**config.mk**
```make
export PLATFORM = ihp-sg13g2
export DESIGN_NAME = sobel_gradient
export DESIGN_NICKNAME = d
export VERILOG_FILES = /design/src/rtl/sobel_pkg.sv /design/src/rtl/sobel_axis_grad.sv /design/src/rtl/sobel_gradient.sv
export SDC_FILE = /design/constraint.sdc
export NUM_CORES = 1
export LEC_CHECK = 0
export ABC_AREA = 1
export BUFFER_PORTS_ARGS = -buffer_cell sg13g2_buf_2
export CORE_MARGIN = 25
export CORE_UTILIZATION = 48
export CTS_BUF_LIST = sg13g2_buf_8
export DETAILED_ROUTE_END_ITERATION = 10
export PLACE_DENSITY = 0.68
export SLEW_MARGIN = 20
export SYNTH_ARGS = -nofsm -noshare
export SYNTH_HDL_FRONTEND = slang
export SYNTH_SLANG_ARGS = --single-unit
export TNS_END_PERCENT = 1
```
**constraint.sdc**
```tcl
create_clock -name clock -period 4 [get_ports clock]
set_input_delay 0.8 -clock clock [delete_from_list [all_inputs] [get_ports clock]]
set_output_delay 0.8 -clock clock [all_outputs]
set_load 0.01 [all_outputs]
```
**src/rtl/sobel_pkg.sv**
```systemverilog
// Shared widths, defaults and pipeline tag type for the Sobel gradient stage.
package sobel_pkg;
    localparam int PIX_W_DEF    = 16;
    localparam int OUT_W_DEF    = 8;
    localparam int H_ACTIVE_DEF = 180;
    localparam int V_ACTIVE_DEF = 120;
    localparam int AH_W         = 10;
    localparam int AV_W         = 9;

    // Tap weights sum to 4, so two bits of growth plus a sign bit.
    function automatic int grad_w(input int pix_w);
        return pix_w + 32'sd3;
    endfunction

    function automatic int mag_w(input int pix_w);
        return pix_w + 32'sd3;
    endfunction

    localparam int GRAD_W = grad_w(PIX_W_DEF);
    localparam int MAG_W  = mag_w(PIX_W_DEF);

    typedef struct packed {
        logic            valid;
        logic [AH_W-1:0] ah;
        logic [AV_W-1:0] av;
    } pipe_tag_t;
endpackage

```
**src/rtl/sobel_axis_grad.sv**
```systemverilog
// One Sobel axis: registered (p0+2p1+p2)-(n0+2n1+n2), then registered absolute value.
module sobel_axis_grad
    import sobel_pkg::*;
#(
    parameter int PIX_W = PIX_W_DEF
) (
    input  logic             clock,
    input  logic             reset,
    input  logic [PIX_W-1:0] pos0_i,
    input  logic [PIX_W-1:0] pos1_i,
    input  logic [PIX_W-1:0] pos2_i,
    input  logic [PIX_W-1:0] neg0_i,
    input  logic [PIX_W-1:0] neg1_i,
    input  logic [PIX_W-1:0] neg2_i,
    output logic [PIX_W+1:0] abs_o
);
    localparam int GW = grad_w(PIX_W);
    localparam int AW = PIX_W + 2;

    logic [GW-1:0]        pos_sum_s;
    logic [GW-1:0]        neg_sum_s;
    logic signed [GW-1:0] grad_d;
    logic signed [GW-1:0] grad_q;
    logic [AW-1:0]        abs_d;
    logic [AW-1:0]        abs_q;

    // Weighted difference for S1 and magnitude of the S1 result for S2
    always_comb begin
        pos_sum_s = GW'(pos0_i) + GW'({pos1_i, 1'b0}) + GW'(pos2_i);
        neg_sum_s = GW'(neg0_i) + GW'({neg1_i, 1'b0}) + GW'(neg2_i);
        grad_d    = signed'(pos_sum_s - neg_sum_s);
        if (grad_q[GW-1]) begin
            abs_d = AW'(-grad_q);
        end else begin
            abs_d = AW'(grad_q);
        end
    end

    // S1 and S2 pipeline registers
    always_ff @(posedge clock) begin
        if (reset) begin
            grad_q <= {GW{1'b0}};
            abs_q  <= {AW{1'b0}};
        end else begin
            grad_q <= grad_d;
            abs_q  <= abs_d;
        end
    end

    assign abs_o = abs_q;
endmodule

```
**src/rtl/sobel_gradient.sv**
```systemverilog
// 3-stage Sobel |Gx|+|Gy| with saturation and border suppression.
// Optional binary edge output when SOBEL_THRESHOLD_EN is defined.
module sobel_gradient
    import sobel_pkg::*;
#(
    parameter int PIX_W    = PIX_W_DEF,
    parameter int OUT_W    = OUT_W_DEF,
    parameter int H_ACTIVE = H_ACTIVE_DEF,
    parameter int V_ACTIVE = V_ACTIVE_DEF
) (
    input  logic             clock,
    input  logic             reset,
    input  logic             in_valid,
    input  logic [AH_W-1:0]  AH,
    input  logic [AV_W-1:0]  AV,
    input  logic [PIX_W-1:0] sliding0,
    input  logic [PIX_W-1:0] sliding1,
    input  logic [PIX_W-1:0] sliding2,
    input  logic [PIX_W-1:0] sliding3,
    input  logic [PIX_W-1:0] sliding4,
    input  logic [PIX_W-1:0] sliding5,
    input  logic [PIX_W-1:0] sliding6,
    input  logic [PIX_W-1:0] sliding7,
    input  logic [PIX_W-1:0] sliding8,
`ifdef SOBEL_THRESHOLD_EN
    input  logic [OUT_W-1:0] threshold,
`endif
    output logic             out_valid,
    output logic [AH_W-1:0]  out_AH,
    output logic [AV_W-1:0]  out_AV,
    output logic [OUT_W-1:0] out_pixel
);
    localparam int AW = PIX_W + 2;
    localparam int MW = mag_w(PIX_W);
    localparam int CW = ((MW > OUT_W) ? MW : OUT_W) + 1;
    localparam logic [CW-1:0]   OUT_MAX = {{(CW-OUT_W){1'b0}}, {OUT_W{1'b1}}};
    localparam logic [AH_W-1:0] AH_LO   = 10'd2;
    localparam logic [AV_W-1:0] AV_LO   = 9'd2;
    localparam logic [AH_W-1:0] AH_END  = AH_W'(H_ACTIVE);
    localparam logic [AV_W-1:0] AV_END  = AV_W'(V_ACTIVE);

    logic [AW-1:0]    abs_x_s;
    logic [AW-1:0]    abs_y_s;
    logic [MW-1:0]    mag_s;
    logic [CW-1:0]    wide_s;
    logic [OUT_W-1:0] sat_s;
    logic             border_s;
    logic [OUT_W-1:0] pixel_d;
    pipe_tag_t        tag_in_s;
    pipe_tag_t        tag1_q;
    pipe_tag_t        tag2_q;
    logic             out_valid_q;
    logic [AH_W-1:0]  out_ah_q;
    logic [AV_W-1:0]  out_av_q;
    logic [OUT_W-1:0] out_pixel_q;
    logic             unused_center_s;

    // The centre tap carries zero weight in both kernels.
    assign unused_center_s = ^sliding4;

    sobel_axis_grad #(.PIX_W(PIX_W)) u_grad_x (
        .clock  (clock),
        .reset  (reset),
        .pos0_i (sliding2),
        .pos1_i (sliding5),
        .pos2_i (sliding8),
        .neg0_i (sliding0),
        .neg1_i (sliding3),
        .neg2_i (sliding6),
        .abs_o  (abs_x_s)
    );

    sobel_axis_grad #(.PIX_W(PIX_W)) u_grad_y (
        .clock  (clock),
        .reset  (reset),
        .pos0_i (sliding6),
        .pos1_i (sliding7),
        .pos2_i (sliding8),
        .neg0_i (sliding0),
        .neg1_i (sliding1),
        .neg2_i (sliding2),
        .abs_o  (abs_y_s)
    );

    assign tag_in_s = '{valid: in_valid, ah: AH, av: AV};

    // S3 magnitude, saturation, border suppression and output selection
    always_comb begin
        mag_s    = MW'(abs_x_s) + MW'(abs_y_s);
        wide_s   = CW'(mag_s);
        if (wide_s > OUT_MAX) begin
            sat_s = {OUT_W{1'b1}};
        end else begin
            sat_s = wide_s[OUT_W-1:0];
        end
        border_s = (tag2_q.ah < AH_LO) || (tag2_q.av < AV_LO) ||
                   (tag2_q.ah >= AH_END) || (tag2_q.av >= AV_END);
        if (!tag2_q.valid || border_s) begin
            pixel_d = {OUT_W{1'b0}};
        end else begin
`ifdef SOBEL_THRESHOLD_EN
            if (sat_s >= threshold) begin
                pixel_d = {OUT_W{1'b1}};
            end else begin
                pixel_d = {OUT_W{1'b0}};
            end
`else
            pixel_d = sat_s;
`endif
        end
    end

    // Valid/coordinate delay line alongside the gradient stages, plus output registers
    always_ff @(posedge clock) begin
        if (reset) begin
            tag1_q      <= '{valid: 1'b0, ah: {AH_W{1'b0}}, av: {AV_W{1'b0}}};
            tag2_q      <= '{valid: 1'b0, ah: {AH_W{1'b0}}, av: {AV_W{1'b0}}};
            out_valid_q <= 1'b0;
            out_ah_q    <= {AH_W{1'b0}};
            out_av_q    <= {AV_W{1'b0}};
            out_pixel_q <= {OUT_W{1'b0}};
        end else begin
            tag1_q      <= tag_in_s;
            tag2_q      <= tag1_q;
            out_valid_q <= tag2_q.valid;
            out_ah_q    <= tag2_q.ah;
            out_av_q    <= tag2_q.av;
            out_pixel_q <= pixel_d;
        end
    end

    assign out_valid = out_valid_q;
    assign out_AH    = out_ah_q;
    assign out_AV    = out_av_q;
    assign out_pixel = out_pixel_q;
endmodule

```
---- Word level (Yosys, flattened, before mapping) ----
Cells that the tools add are included.
word-level totals
  bits of input ports ..................... 166
  flip-flop bits (word level) ............. 142
  output and inout bits ................... 28
operators by class
  order comparisons ....................... 5
  muxes and demuxes ....................... 3
  reduce and logical (&&, ||, !) cells .... 6
  add/subtract/negate cells ............... 13
operator list
  operator             number
  $add 19x16->19       4
  $add 16x17->18       4
  $sub 19x19->19       2
  $mux 18              2
  $neg 18->18          2
  $add 18x18->19       1
  $gt 19x8->1 const B  1
  $ge 10x8->1 const B  1
  $lt 10x2->1 const B  1
  $ge 9x7->1 const B   1
  $lt 9x2->1 const B   1
  $mux 8               1
  $logic_or 1x1->1     4
  $reduce_or 2->1      1
  $logic_not 1->1      1

---- Longest topological paths before layout ----
Gate-level depths: netlist of run 1.
  depth after elaboration ................. 6
  depth in mapped cells ................... 37
  depth with buffers taken out ............ 35

---- Hierarchy ----
A second synthesis of run 1 with hierarchy kept.
second synthesis, totals
  cell total of the unflattened synthesis .. 2053
  area total of the unflattened synthesis .. 22649.2 µm²
modules (own cells, without submodules)
  module           cells an instance  area an instance (µm²)  instances
  sobel_axis_grad  867                8571.2                  2
  sobel_gradient   319                5506.7                  1

---- Worst setup path after synthesis of run 1 ----
Ideal clock, no wire load.
  path type ............................... input -> register
  start ................................... in sliding2[1]
  end ..................................... reg u_grad_x.grad_q[17]
  setup slack ............................. 766 ps
  arrival ................................. 3115 ps
  stages .................................. 31
  buffers on the path ..................... 3
  library setup time ...................... 120 ps
  data required time ...................... 3880 ps
  path through ............................ buf_2 nand2_1 o21ai_1 xor2_1 nor2b_1 nor2_2 inv_1 nand3_1 nand2_1 nand2_1 nand2_1 xnor2_1 nand2_1 nand2_2 nand2_2 nand3_1 nand3_1 buf_4 nand2_2 nand3_1 buf_4 nand2_1 nand3_1 nand2_1 nand3_1 nand2_2 nand3_1 nand2_2 nand2_2 nand2b_2 nor2b_2
between the ends
  word-level cells in the longest chain between the ends .. 3
RTL lines
  item                  line                   source
  from (decl)           sobel_gradient.sv:18   input logic [PIX_W-1:0] sliding2,
  $add 16x17->18        sobel_axis_grad.sv:29  pos_sum_s = GW'(pos0_i) + GW'({pos1_i, 1'b0}) + GW'(pos2_i);
  $add 19x16->19        sobel_axis_grad.sv:29
  $sub 19x19->19        sobel_axis_grad.sv:31  grad_d = signed'(pos_sum_s - neg_sum_s);
  to (signal assigned)  sobel_axis_grad.sv:42  grad_q <= {GW{1'b0}};
  to (signal assigned)  sobel_axis_grad.sv:45  grad_q <= grad_d;
  to (decl)             sobel_axis_grad.sv:23  logic signed [GW-1:0] grad_q;
No other way between the ends.
A chain may end at the register's enable or synchronous reset.

---- Worst setup path in the final report of run 1 ----
  start ................................... in sliding0[1]
  end ..................................... reg u_grad_y.grad_q[17]
between the ends
  word-level cells in the longest chain between the ends .. 3
RTL lines
  item                  line                   source
  from (decl)           sobel_gradient.sv:16   input logic [PIX_W-1:0] sliding0,
  $add 16x17->18        sobel_axis_grad.sv:30  neg_sum_s = GW'(neg0_i) + GW'({neg1_i, 1'b0}) + GW'(neg2_i);
  $add 19x16->19        sobel_axis_grad.sv:30
  $sub 19x19->19        sobel_axis_grad.sv:31
  to (signal assigned)  sobel_axis_grad.sv:42
  to (signal assigned)  sobel_axis_grad.sv:45
  to (decl)             sobel_axis_grad.sv:23
No other way between the ends.

==> results_dict.tcl, run 1 <==
set metrics [dict create \
    antennaDiodeCount 0 \
    drt-total-wl_mm 36.9 \
    seq_area_frac_synth_pct 31.9 \
    final_cell_mix "nand2_1 (480), inv_1 (305), nand3_1 (210)" \
    dr.pass1.iters 4 \
    postCtsSetupBuffers 0 \
    hpwl_mm 32.0 \
    synth.distinct_cells 34 \
    tightest_slew_ps 263 \
    row_count 55 \
    rsz0062_at_grt "no" \
    grt_pass1_vias 10900 \
    p_leak_nw 1280 \
    synth_ff_type "dfrbpq_1" \
    drtAntennaViolNets 0 \
    power_frac_comb_pct 32.7 \
    syn_area_per_cell_um2 11.3 \
    clock_latency_ps 300 \
    netSwitchingPower_mw 1.62 \
    fp.dieW_um 262 \
    hold_buffers 0 \
    fanout_violations 1 \
    status "finished with violations" \
    power.density_nw_per_um2 223 \
    grt_pass1_wl_mm 59.6 \
    drive_gt1_share_pct 14.4 \
    ir_drop_mv 6.83 \
    clockBufferDepth 3 \
    fmax_ghz 0.291 \
    die_h_um 262 \
    yosysWarnings 1 \
    clkPwrFrac_pct 23.9 \
    nets 2394 \
    violations "fanout limit" \
    synthCells 1894 \
    setup_tns_ps 0 \
    cp_max_fo 4 \
    synth.area.top_cells "dfrbpq_1 (32%), nand2_1 (16%), nand3_1 (8.9%), inv_1 (7.4%), a21oi_1 (5.2%)" \
    clockRootBuffer "buf_8" \
    core_um2 43800 \
    finalPower_mw 5.57 \
    slowest_delay_ps 240 \
    hold_viol 0 \
    wl_per_cell_um 16.5 \
    regArea_um2 6860 \
    syn_to_final_growth_pct 16.2 \
    crit_type "in2reg" \
    ys_ff_latch 140 \
    grt_usage_pct 7.12 \
    worstSetupStartpointType "input port" \
    drt_iter0_markers 377 \
    nFillCells 2655 \
    arrival_ps 3610 \
    slowest_stage "o21ai_1" \
    p_int_mw 3.95 \
    required_ps 4180 \
    cts_tree "done" \
    setup_viol 0 \
    antenna_found_initial 0 \
    cts_sinks 140 \
    p_seq_share_pct 43.5 \
    htree_levels 5 \
    vias 11100 \
    post-route-period-util_pct 85.9 \
    switching_share_pct 29.1 \
    worst_path_most_repeated_cell "nand2_2" \
    multiInputGateArea_um2 12500 \
    cts-buffers-inserted 49 \
    hold_class "reg2reg" \
    taps 0 \
    gpl.final_weighted_congestion 0.532 \
    io_buffers 177 \
    final_common_cell "nand2_1" \
    syn_area_um2 21500 \
    initial_utilization_pct 49.0 \
    vias_per_cell 4.96 \
    synth_top_area_share_pct 31.9 \
    cap_violations 0 \
    maxSlewViolCount 0 \
    clkTransAtPathRegs_ps 20 \
    critPathCaptureType "flip-flop" \
    fin_worst_skew_ps 7.01 \
    yosysTopAreaCell "dfrbpq_1" \
    slew_headroom_pct 89.5 \
    overflow 0 \
    route.detailed.drc 0 \
    cts_resized 0 \
    dieArea_um2 68400 \
    grt_max_degree 17 \
    io_pins 194 \
    fin_crit_ps 3430 \
]
[cell usage after synthesis (20+ instances only)]
cell type / instances
nand2_1: 480
inv_1: 293
nand3_1: 210
dfrbpq_1: 140
a21oi_1: 122
nor2_1: 101
nor2b_1: 94
o21ai_1: 79
nand2_2: 74
nand2b_1: 62
xnor2_1: 52
xor2_1: 42
buf_1: 37
nor3_1: 20
[critical path, delay by kind of cell]
kind                   cells  cell delay [ps]
AND/OR/NAND/NOR           27             2340
AO/OA/AOI/OAI              1              240
buffers and inverters      2              140
XOR/XNOR                   1               90
[final cells by class]
| cell class | count | share of cell area, % |
|---|---|---|
| clock buffer | 49 | 4.63 |
| clock inverter | 12 | 0.262 |
| inverter | 296 | 6.48 |
| multi-input combinational | 1403 | 50.0 |
| sequential | 140 | 27.5 |
| tie | 140 | 4.07 |
| timing repair buffer | 198 | 7.05 |
[cell families after synthesis]
logic type	Yosys count	synth area share, %
AOI/OAI and AO/OA	212	9.14
xor gates and xnor gates	94	6.35
buffers and inverters	350	9.91
DFF	140	31.9
other	1	0.0338
and+or+nand+nor	1097	42.6
[final timing paths]
check	startpoint	end	slack (ps)	cells after the start
worst max-delay path	sliding0[1]	u_grad_y.grad_q[17]$_SDFF_PP0_	570	31
worst min-delay path	tag1_q[16]$_SDFF_PP0_	tag2_q[16]$_SDFF_PP0_	250	1
worst max register to register	u_grad_x.abs_o[1]$_SDFF_PP0_	out_pixel[4]$_SDFF_PP0_	1550	26
worst min register to register	tag1_q[16]$_SDFF_PP0_	tag2_q[16]$_SDFF_PP0_	250	1
[power groups by stage]
stage / clock network (mW) / logic (mW) / registers (mW)
finish: 1.33 / 1.82 / 2.42
global route: 1.43 / 2.09 / 2.45
CTS: 1.35 / 1.82 / 2.42
detailed placement: 0 / 1.82 / 2.44
global placement: 0 / 1.77 / 2.43
floorplan: 0 / 1.52 / 2.41
[metal layers]
layer   vias up  global-route usage, %  routed length (um)
Metal1     6505                      -                   -
Metal2     4472                   16.8               19400
Metal3      121                   12.0               16700
Metal4        0                 0.0692                 763
Metal5        -                      0                   0
[registers in the layout, summed over array words and instances (netlist names), 9 cells and up]
register         cells
tag1_q              20
u_grad_y.abs_o      17
u_grad_x.abs_o      18
tag2_q              20
out_AH              10
out_AV               9
u_grad_y.grad_q     18
u_grad_x.grad_q     19
[metrics by stage]
step | std cells | util [%] | hold WS, ps | setup WS [ps] | area [um2]
6_report | 2238 | 57.0 | 252 | 566 | 25000
5_1_grt | 2238 | 57.0 | 249 | 135 | 25000
4_1_cts | 2238 | 57.0 | 250 | 552 | 25000
3_5_place_dp | 2177 | 54.2 | 248 | 235 | 23700
3_3_place_gp | 2177 | 54.2 | 247 | 295 | 23700
2_1_floorplan | 2033 | - | 243 | 766 | 22500
(Power assumes the default switching activity.)
==> run 2: changes to the inputs <==
Settings changed: ABC_AREA 1 to unset, PLACE_DENSITY 0.68 to 0.67.
==> run 2 against run 1 <==
Effect of this change:
- the run still ends with fanout limit unresolved
- global-route usage rose by 0.67 points
- core utilization fell by 1.3 points
- area after synthesis rose by 14%
- worst setup slack got worse by 260 ps
- hold slack got worse by 1.6 ps
- final area rose by 12%
- first-iteration DRC count rose by 52%
- die area rose by 11%
- fmax fell by 6.9%
- sequential cell count did not move
- critical path type unchanged
- largest power group is now combinational logic
==> results_dict.tcl, run 2 <==
set metrics [dict create \
    die_h_um 276 \
    antennaDiodeCount 0 \
    io_pins 194 \
    slew_headroom_pct 81.6 \
    dieArea_um2 76200 \
    finalPower_mw 6.79 \
    grt_pass1_vias 12500 \
    synth.distinct_cells 37 \
    wl_per_cell_um 20.3 \
    rsz0062_at_grt "yes" \
    fin_worst_skew_ps 6.99 \
    cp_max_fo 6 \
    tightest_slew_ps 461 \
    place_ws_ps -2.00 \
    crit_type "in2reg" \
    p_leak_nw 1520 \
    critical_path_buf_inv_count 3 \
    initial_utilization_pct 48.8 \
    clock_latency_ps 300 \
    row_count 59 \
    drtAntennaViolNets 0 \
    status "finished with violations" \
    final_cell_mix "xnor2_1 (224), nor2_1 (206), buf_2 (191)" \
    cts-buffers-inserted 49 \
    vias_per_cell 5.54 \
    yosysTopAreaCell "dfrbpq_1" \
    design_area_um2 28000 \
    cp_cell_sequence "buf_2 -> buf_1 -> a21o_1 -> a221oi_1 -> nand3b_1 -> a22oi_1 -> nor4_2 -> nor3_2 -> o21ai_1 -> a21o_1 -> nand3_1 -> nand3_1 -> nand4_1 -> a21oi_1 -> a21o_1 -> a21oi_1 -> a21oi_2 -> buf_2 -> nand2b_1 -> a221oi_1 -> a21oi_1 -> nor3_1" \
    cts_sinks 140 \
    route.detailed.drc 0 \
    cts_tree "done" \
    nFillCells 2946 \
    vias 12500 \
    crit_family "compound AO/OA/AOI/OAI gates" \
    overflow 0 \
    dr.pass1.iters 4 \
    ys_ff_latch 140 \
    setup_viol 0 \
    gpl.final_weighted_congestion 0.530 \
    taps 0 \
    hold_viol 0 \
    clockBufferDepth 3 \
    fmax_ghz 0.271 \
    worst_slack_ps 309 \
    grt_pass1_wl_mm 73.7 \
    hold_class "reg2reg" \
    synthCells 1902 \
    syn_area_um2 24500 \
    synthTopCellsByCount "xnor2_1 (224), nor2_1 (206), buf_1 (167)" \
    syn_area_per_cell_um2 12.9 \
    slowest_stage "a221oi_1" \
    io_buffers 177 \
    drive_gt1_share_pct 11.7 \
    synth.area.top_cells "dfrbpq_1 (28%), xnor2_1 (13%), nor2_1 (6.1%), xor2_1 (5.6%), buf_1 (4.9%)" \
    yosysWarnings 1 \
    violations "fanout limit" \
    setup_tns_ps 0 \
    cap_violations 0 \
    top_regs "tag1_q x20, tag2_q x20, u_grad_x.grad_q x19" \
    power.density_nw_per_um2 242 \
    syn_to_final_growth_pct 14.2 \
    final_common_cell "xnor2_1" \
    fp.dieW_um 276 \
    htree_levels 5 \
    fanout_violations 1 \
    maxSlewViolCount 0 \
    synth_ff_type "dfrbpq_1" \
    fin_crit_ps 3690 \
    clockRootBuffer "buf_8" \
    placed_area_um2 26800 \
    ir_drop_mv 11.8 \
    hpwl_mm 38.6 \
    arrival_ps 3850 \
    grt_max_degree 17 \
    critPathCaptureType "flip-flop" \
    grt_usage_pct 7.79 \
    antenna_found_initial 0 \
    fin_util_pct 55.7 \
    worstSetupStartpointType "input port" \
    slowest_delay_ps 220 \
    synth.most_common_cell "xnor2_1" \
    nets 2407 \
    drt-total-wl_mm 45.7 \
    seq_area_frac_synth_pct 28.0 \
    clkTransAtPathRegs_ps 20 \
    required_ps 4160 \
    drt_iter0_markers 572 \
    post-route-period-util_pct 92.3 \
    synth_top_area_share_pct 28.0 \
    core_um2 50300 \
]
## run 2: changes by cell type after synthesis, moves of 43 or more
cell	before	now
a21o_1	7	58
nand3_1	210	58
inv_1	293	72
xor2_1	42	94
or2_1	6	57
o21ai_1	79	122
xnor2_1	52	224
nor2_1	101	206
buf_1	37	167
nand2_1	480	123
nand2_2	74	0
## run 2: routing by layer
metal	wire, um	vias to the layer above	global-route usage (%)
Metal5	39	-	0
Metal4	646	5	0.0168
Metal3	19500	165	12.3
Metal2	25500	5373	19.6
Metal1	-	6925	-
## run 2: path summary, 6_finish.rpt
kind | slack [ps] | end | from | depth (start not counted)
worst max-delay path | 310 | u_grad_y.grad_q[15]$_SDFF_PP0_ | sliding1[0] | 22
worst min-delay path | 250 | tag2_q[17]$_SDFF_PP0_ | tag1_q[17]$_SDFF_PP0_ | 1
worst max register to register | 2020 | out_pixel[5]$_SDFF_PP0_ | u_grad_x.abs_o[0]$_SDFF_PP0_ | 17
worst min register to register | 250 | tag2_q[17]$_SDFF_PP0_ | tag1_q[17]$_SDFF_PP0_ | 1
## run 2: what timing repair did
item                       4_1_cts  5_1_grt
setup endpoints to repair        0        7
gates resized for setup          0        1
hold buffers                     0        0
setup buffers                    0        4
## run 2: logic make-up after synthesis
| kind of cell | synth area share, % |
|---|---|
| buffers and inverters | 8.56 |
| AO/OA/AOI/OAI | 15.6 |
| other | 0.0296 |
| AND/OR/NAND/NOR | 28.6 |
| multiplexers | 0.518 |
| XOR/XNOR | 18.8 |
| flip-flops | 28.0 |
## run 2: area by class of cell
type | instances | area [um2] | share of cell area, %
Sequential cell | 140 | 6860 | 24.5
Clock inverter | 12 | 65.3 | 0.233
Multi-Input combinational cell | 1484 | 15600 | 55.6
Inverter | 73 | 399 | 1.42
Tie cell | 140 | 1020 | 3.63
Timing Repair Buffer | 353 | 2950 | 10.5
Clock buffer | 49 | 1160 | 4.13
## run 2: per-stage QoR
stage | hold WS, ps | cells
after global placement | 248 | 2186
after global routing | 259 | 2251
final | 251 | 2251
after floorplan | 246 | 2041
after CTS | 243 | 2247
after detailed placement | 248 | 2186
## run 2: worst reg2reg max path, delay by kind of cell (launching register included)
family	cells	stage delay, ps
compound gates	12	1230
buf+inv	2	100
flops	1	190
simple gates	3	310
## run 2: report_power, final
part           switching, mW  internal, mW
sequential             0.110          2.34
clock                  0.443         0.903
combinational           1.61          1.39
==> run 3: changes to the inputs <==
Settings changed: PLACE_DENSITY 0.67 to 0.66, SYNTH_HIERARCHICAL set to 1.
==> run 3 against run 2 <==
Effect of this change:
- sequential power increased by 4%
- largest cell class unchanged
- hold slack better by 2.2 ps
- sequential share of layout area shrank 5.1 points
- highest routed layer unchanged
- first-iteration DRC count grew 90%
- via count grew 42%
- final area rose by 28%
- register-to-register slack worse by 160 ps
- the flow finishes with violations (fanout limit, setup timing)
- clock power hardly changed
==> results_dict.tcl, run 3 <==
set metrics [dict create \
    synth.area.top_cells "dfrbpq_1 (25%), xnor2_1 (13%), nor2_1 (6.2%), o21ai_1 (6.1%), a21oi_1 (5.0%)" \
    tightest_slew_ps 380 \
    overflow 0 \
    drt_iter0_markers 1088 \
    fanout_violations 1 \
    min_from "tag1_q[17]$_SDFF_PP0_" \
    vias 17700 \
    holdPathEnd "tag2_q[17]$_SDFF_PP0_" \
    grt_pass1_wl_mm 97.6 \
    clkTransAtPathRegs_ps 20 \
    holdPathStages 1 \
    drive_gt1_share_pct 11.1 \
    ys_ff_latch 142 \
    synth_ff_type "dfrbpq_1" \
    initial_utilization_pct 48.4 \
    row_count 63 \
    fp.dieW_um 290 \
    slowest_stage "nor4_1" \
    drt-total-wl_mm 60.3 \
    clock_latency_ps 300 \
    synthCells 2195 \
    route.detailed.drc 0 \
    cts_tree "done" \
    fmax_ghz 0.223 \
    hpwl_mm 48.5 \
    fin_worst_skew_ps 6.08 \
    arrival_ps 4650 \
    dr.pass1.iters 5 \
    yosysWarnings 5 \
    clockBufferDepth 3 \
    io_pins 194 \
    finalHoldWorstSlack_ps 253 \
    power.density_nw_per_um2 226 \
    syn_area_um2 27600 \
    antenna_found_initial 0 \
    nFillCells 3223 \
    status "finished with violations" \
    required_ps 4180 \
    synthTopCellsByCount "xnor2_1 (239), nor2_1 (235), o21ai_1 (186)" \
    fin_crit_ps 4480 \
    hold_buffers 0 \
    setup_viol 15 \
    violations "fanout limit, setup timing" \
    yosysTopAreaCell "dfrbpq_1" \
    worst_slack_ps -478 \
    wl_per_cell_um 19.3 \
    cts-buffers-inserted 49 \
    setup_tns_ps -4130 \
    reg2reg_depth 13 \
    r2r_end "u_grad_x/abs_o[17]$_SDFF_PP0_" \
    r2r_slack_ps 1860 \
    grt_pass1_vias 16900 \
    p_leak_nw 1480 \
    slew_headroom_pct 84.8 \
    fin_util_pct 63.1 \
    rsz0062_at_grt "yes" \
    worst_path_most_repeated_cell "buf_1" \
    top_regs "tag1_q x20, tag2_q x20" \
    grt_usage_pct 9.08 \
    cts_sinks 142 \
    cap_violations 0 \
    core_um2 56900 \
    cp_max_fo 6 \
    maxSlewViolCount 0 \
    die_h_um 290 \
    place_ws_ps -556 \
    synth.most_common_cell "xnor2_1" \
    hold_viol 0 \
    htree_levels 5 \
    hold_class "reg2reg" \
    r2r-start "u_grad_x/grad_q[18]$_SDFF_PP0_" \
    clockRootBuffer "buf_8" \
    synth_top_area_share_pct 25.2 \
    synth.distinct_cells 36 \
    critPathCaptureType "flip-flop" \
    io_buffers 177 \
    final_common_cell "buf_1" \
    crit_type "in2reg" \
    syn_to_final_growth_pct 30.4 \
    syn_area_per_cell_um2 12.6 \
    slowest_delay_ps 210 \
    drtAntennaViolNets 0 \
    vias_per_cell 5.65 \
    ir_drop_mv 6.27 \
    nets 3287 \
    worstSetupStartpointType "input port" \
    antennaDiodeCount 0 \
    seq_area_frac_synth_pct 25.2 \
    grt_max_degree 17 \
    taps 0 \
    final_cell_mix "buf_1 (605), buf_2 (243), xnor2_1 (239)" \
    post-route-period-util_pct 112 \
    dieArea_um2 83900 \
    gpl.final_weighted_congestion 0.526 \
]
run 3: worst max path at each step:
stage                     slack (ps)  cells past startpoint                              to         from
final                           -480                     49   u_grad_y/grad_q[3]$_SDFF_PP0_  sliding0[2]
after global routing            -720                     36  u_grad_x/grad_q[17]$_SDFF_PP0_  sliding0[2]
after CTS                        -90                     29  u_grad_y/grad_q[17]$_SDFF_PP0_  sliding0[2]
after global placement          -410                     28  u_grad_x/grad_q[17]$_SDFF_PP0_  sliding0[2]
after floorplan                 -110                     25  u_grad_x/grad_q[17]$_SDFF_PP0_  sliding3[0]
after detailed placement        -560                     28  u_grad_y/grad_q[14]$_SDFF_PP0_  sliding0[2]
run 3: stage by stage:
stage                     cells  total power, mW  area, um2
final                      3133             8.13      35900
after global routing       3133             8.74      35900
after CTS                  3111             8.00      35700
after detailed placement   2929             6.42      33400
after global placement     2929             6.29      33400
after floorplan            2334             5.36      28700
run 3: repair_timing:
action,in CTS,in global routing
endpoints found under the setup margin,10,18
setup buffers,119,26
hold endpoints to repair,0,0
resized for setup,25,28
pin swaps,62,38
run 3: critical path: cells and delay by family:
| family | cells | cell delay [ps] |
|---|---|---|
| buffers and inverters | 40 | 2850 |
| and+or+nand+nor | 4 | 410 |
| xor gates and xnor gates | 5 | 570 |
run 3: area by class of cell:
cell class	instances	area (um2)	area share, %
clock buffers	49	1160	3.22
clock inverters	14	76.2	0.212
inverters	79	430	1.20
multi-input cells	1846	19400	54.0
flip-flops and latches	142	6960	19.4
tie cells	142	1030	2.87
repair buffers	861	6900	19.2
run 3: layer usage:
metal,vias up,routed length (um),track usage [%]
Metal5,-,21,0
Metal4,7,2890,0.227
Metal3,590,24100,13.5
Metal2,7695,33300,23.7
Metal1,9421,-,-
run 3: cell families (layout without fill, tap and decap cells):
logic type,Yosys count,count (layout),share of synthesized area [%]
simple gates,1018,1018,33.2
compound gates,489,489,18.2
xor+xnor,329,329,17.3
buf+inv,204,1003,5.15
flops,142,142,25.2
mux,10,10,0.803
other cells,3,142,0.0790
run 3: report_power, final:
| part | internal, mW | total (mW) | switching (mW) |
|---|---|---|---|
| Sequential | 2.37 | 2.56 | 0.191 |
| Combinational | 2.04 | 4.24 | 2.19 |
| Clock | 0.904 | 1.34 | 0.433 |
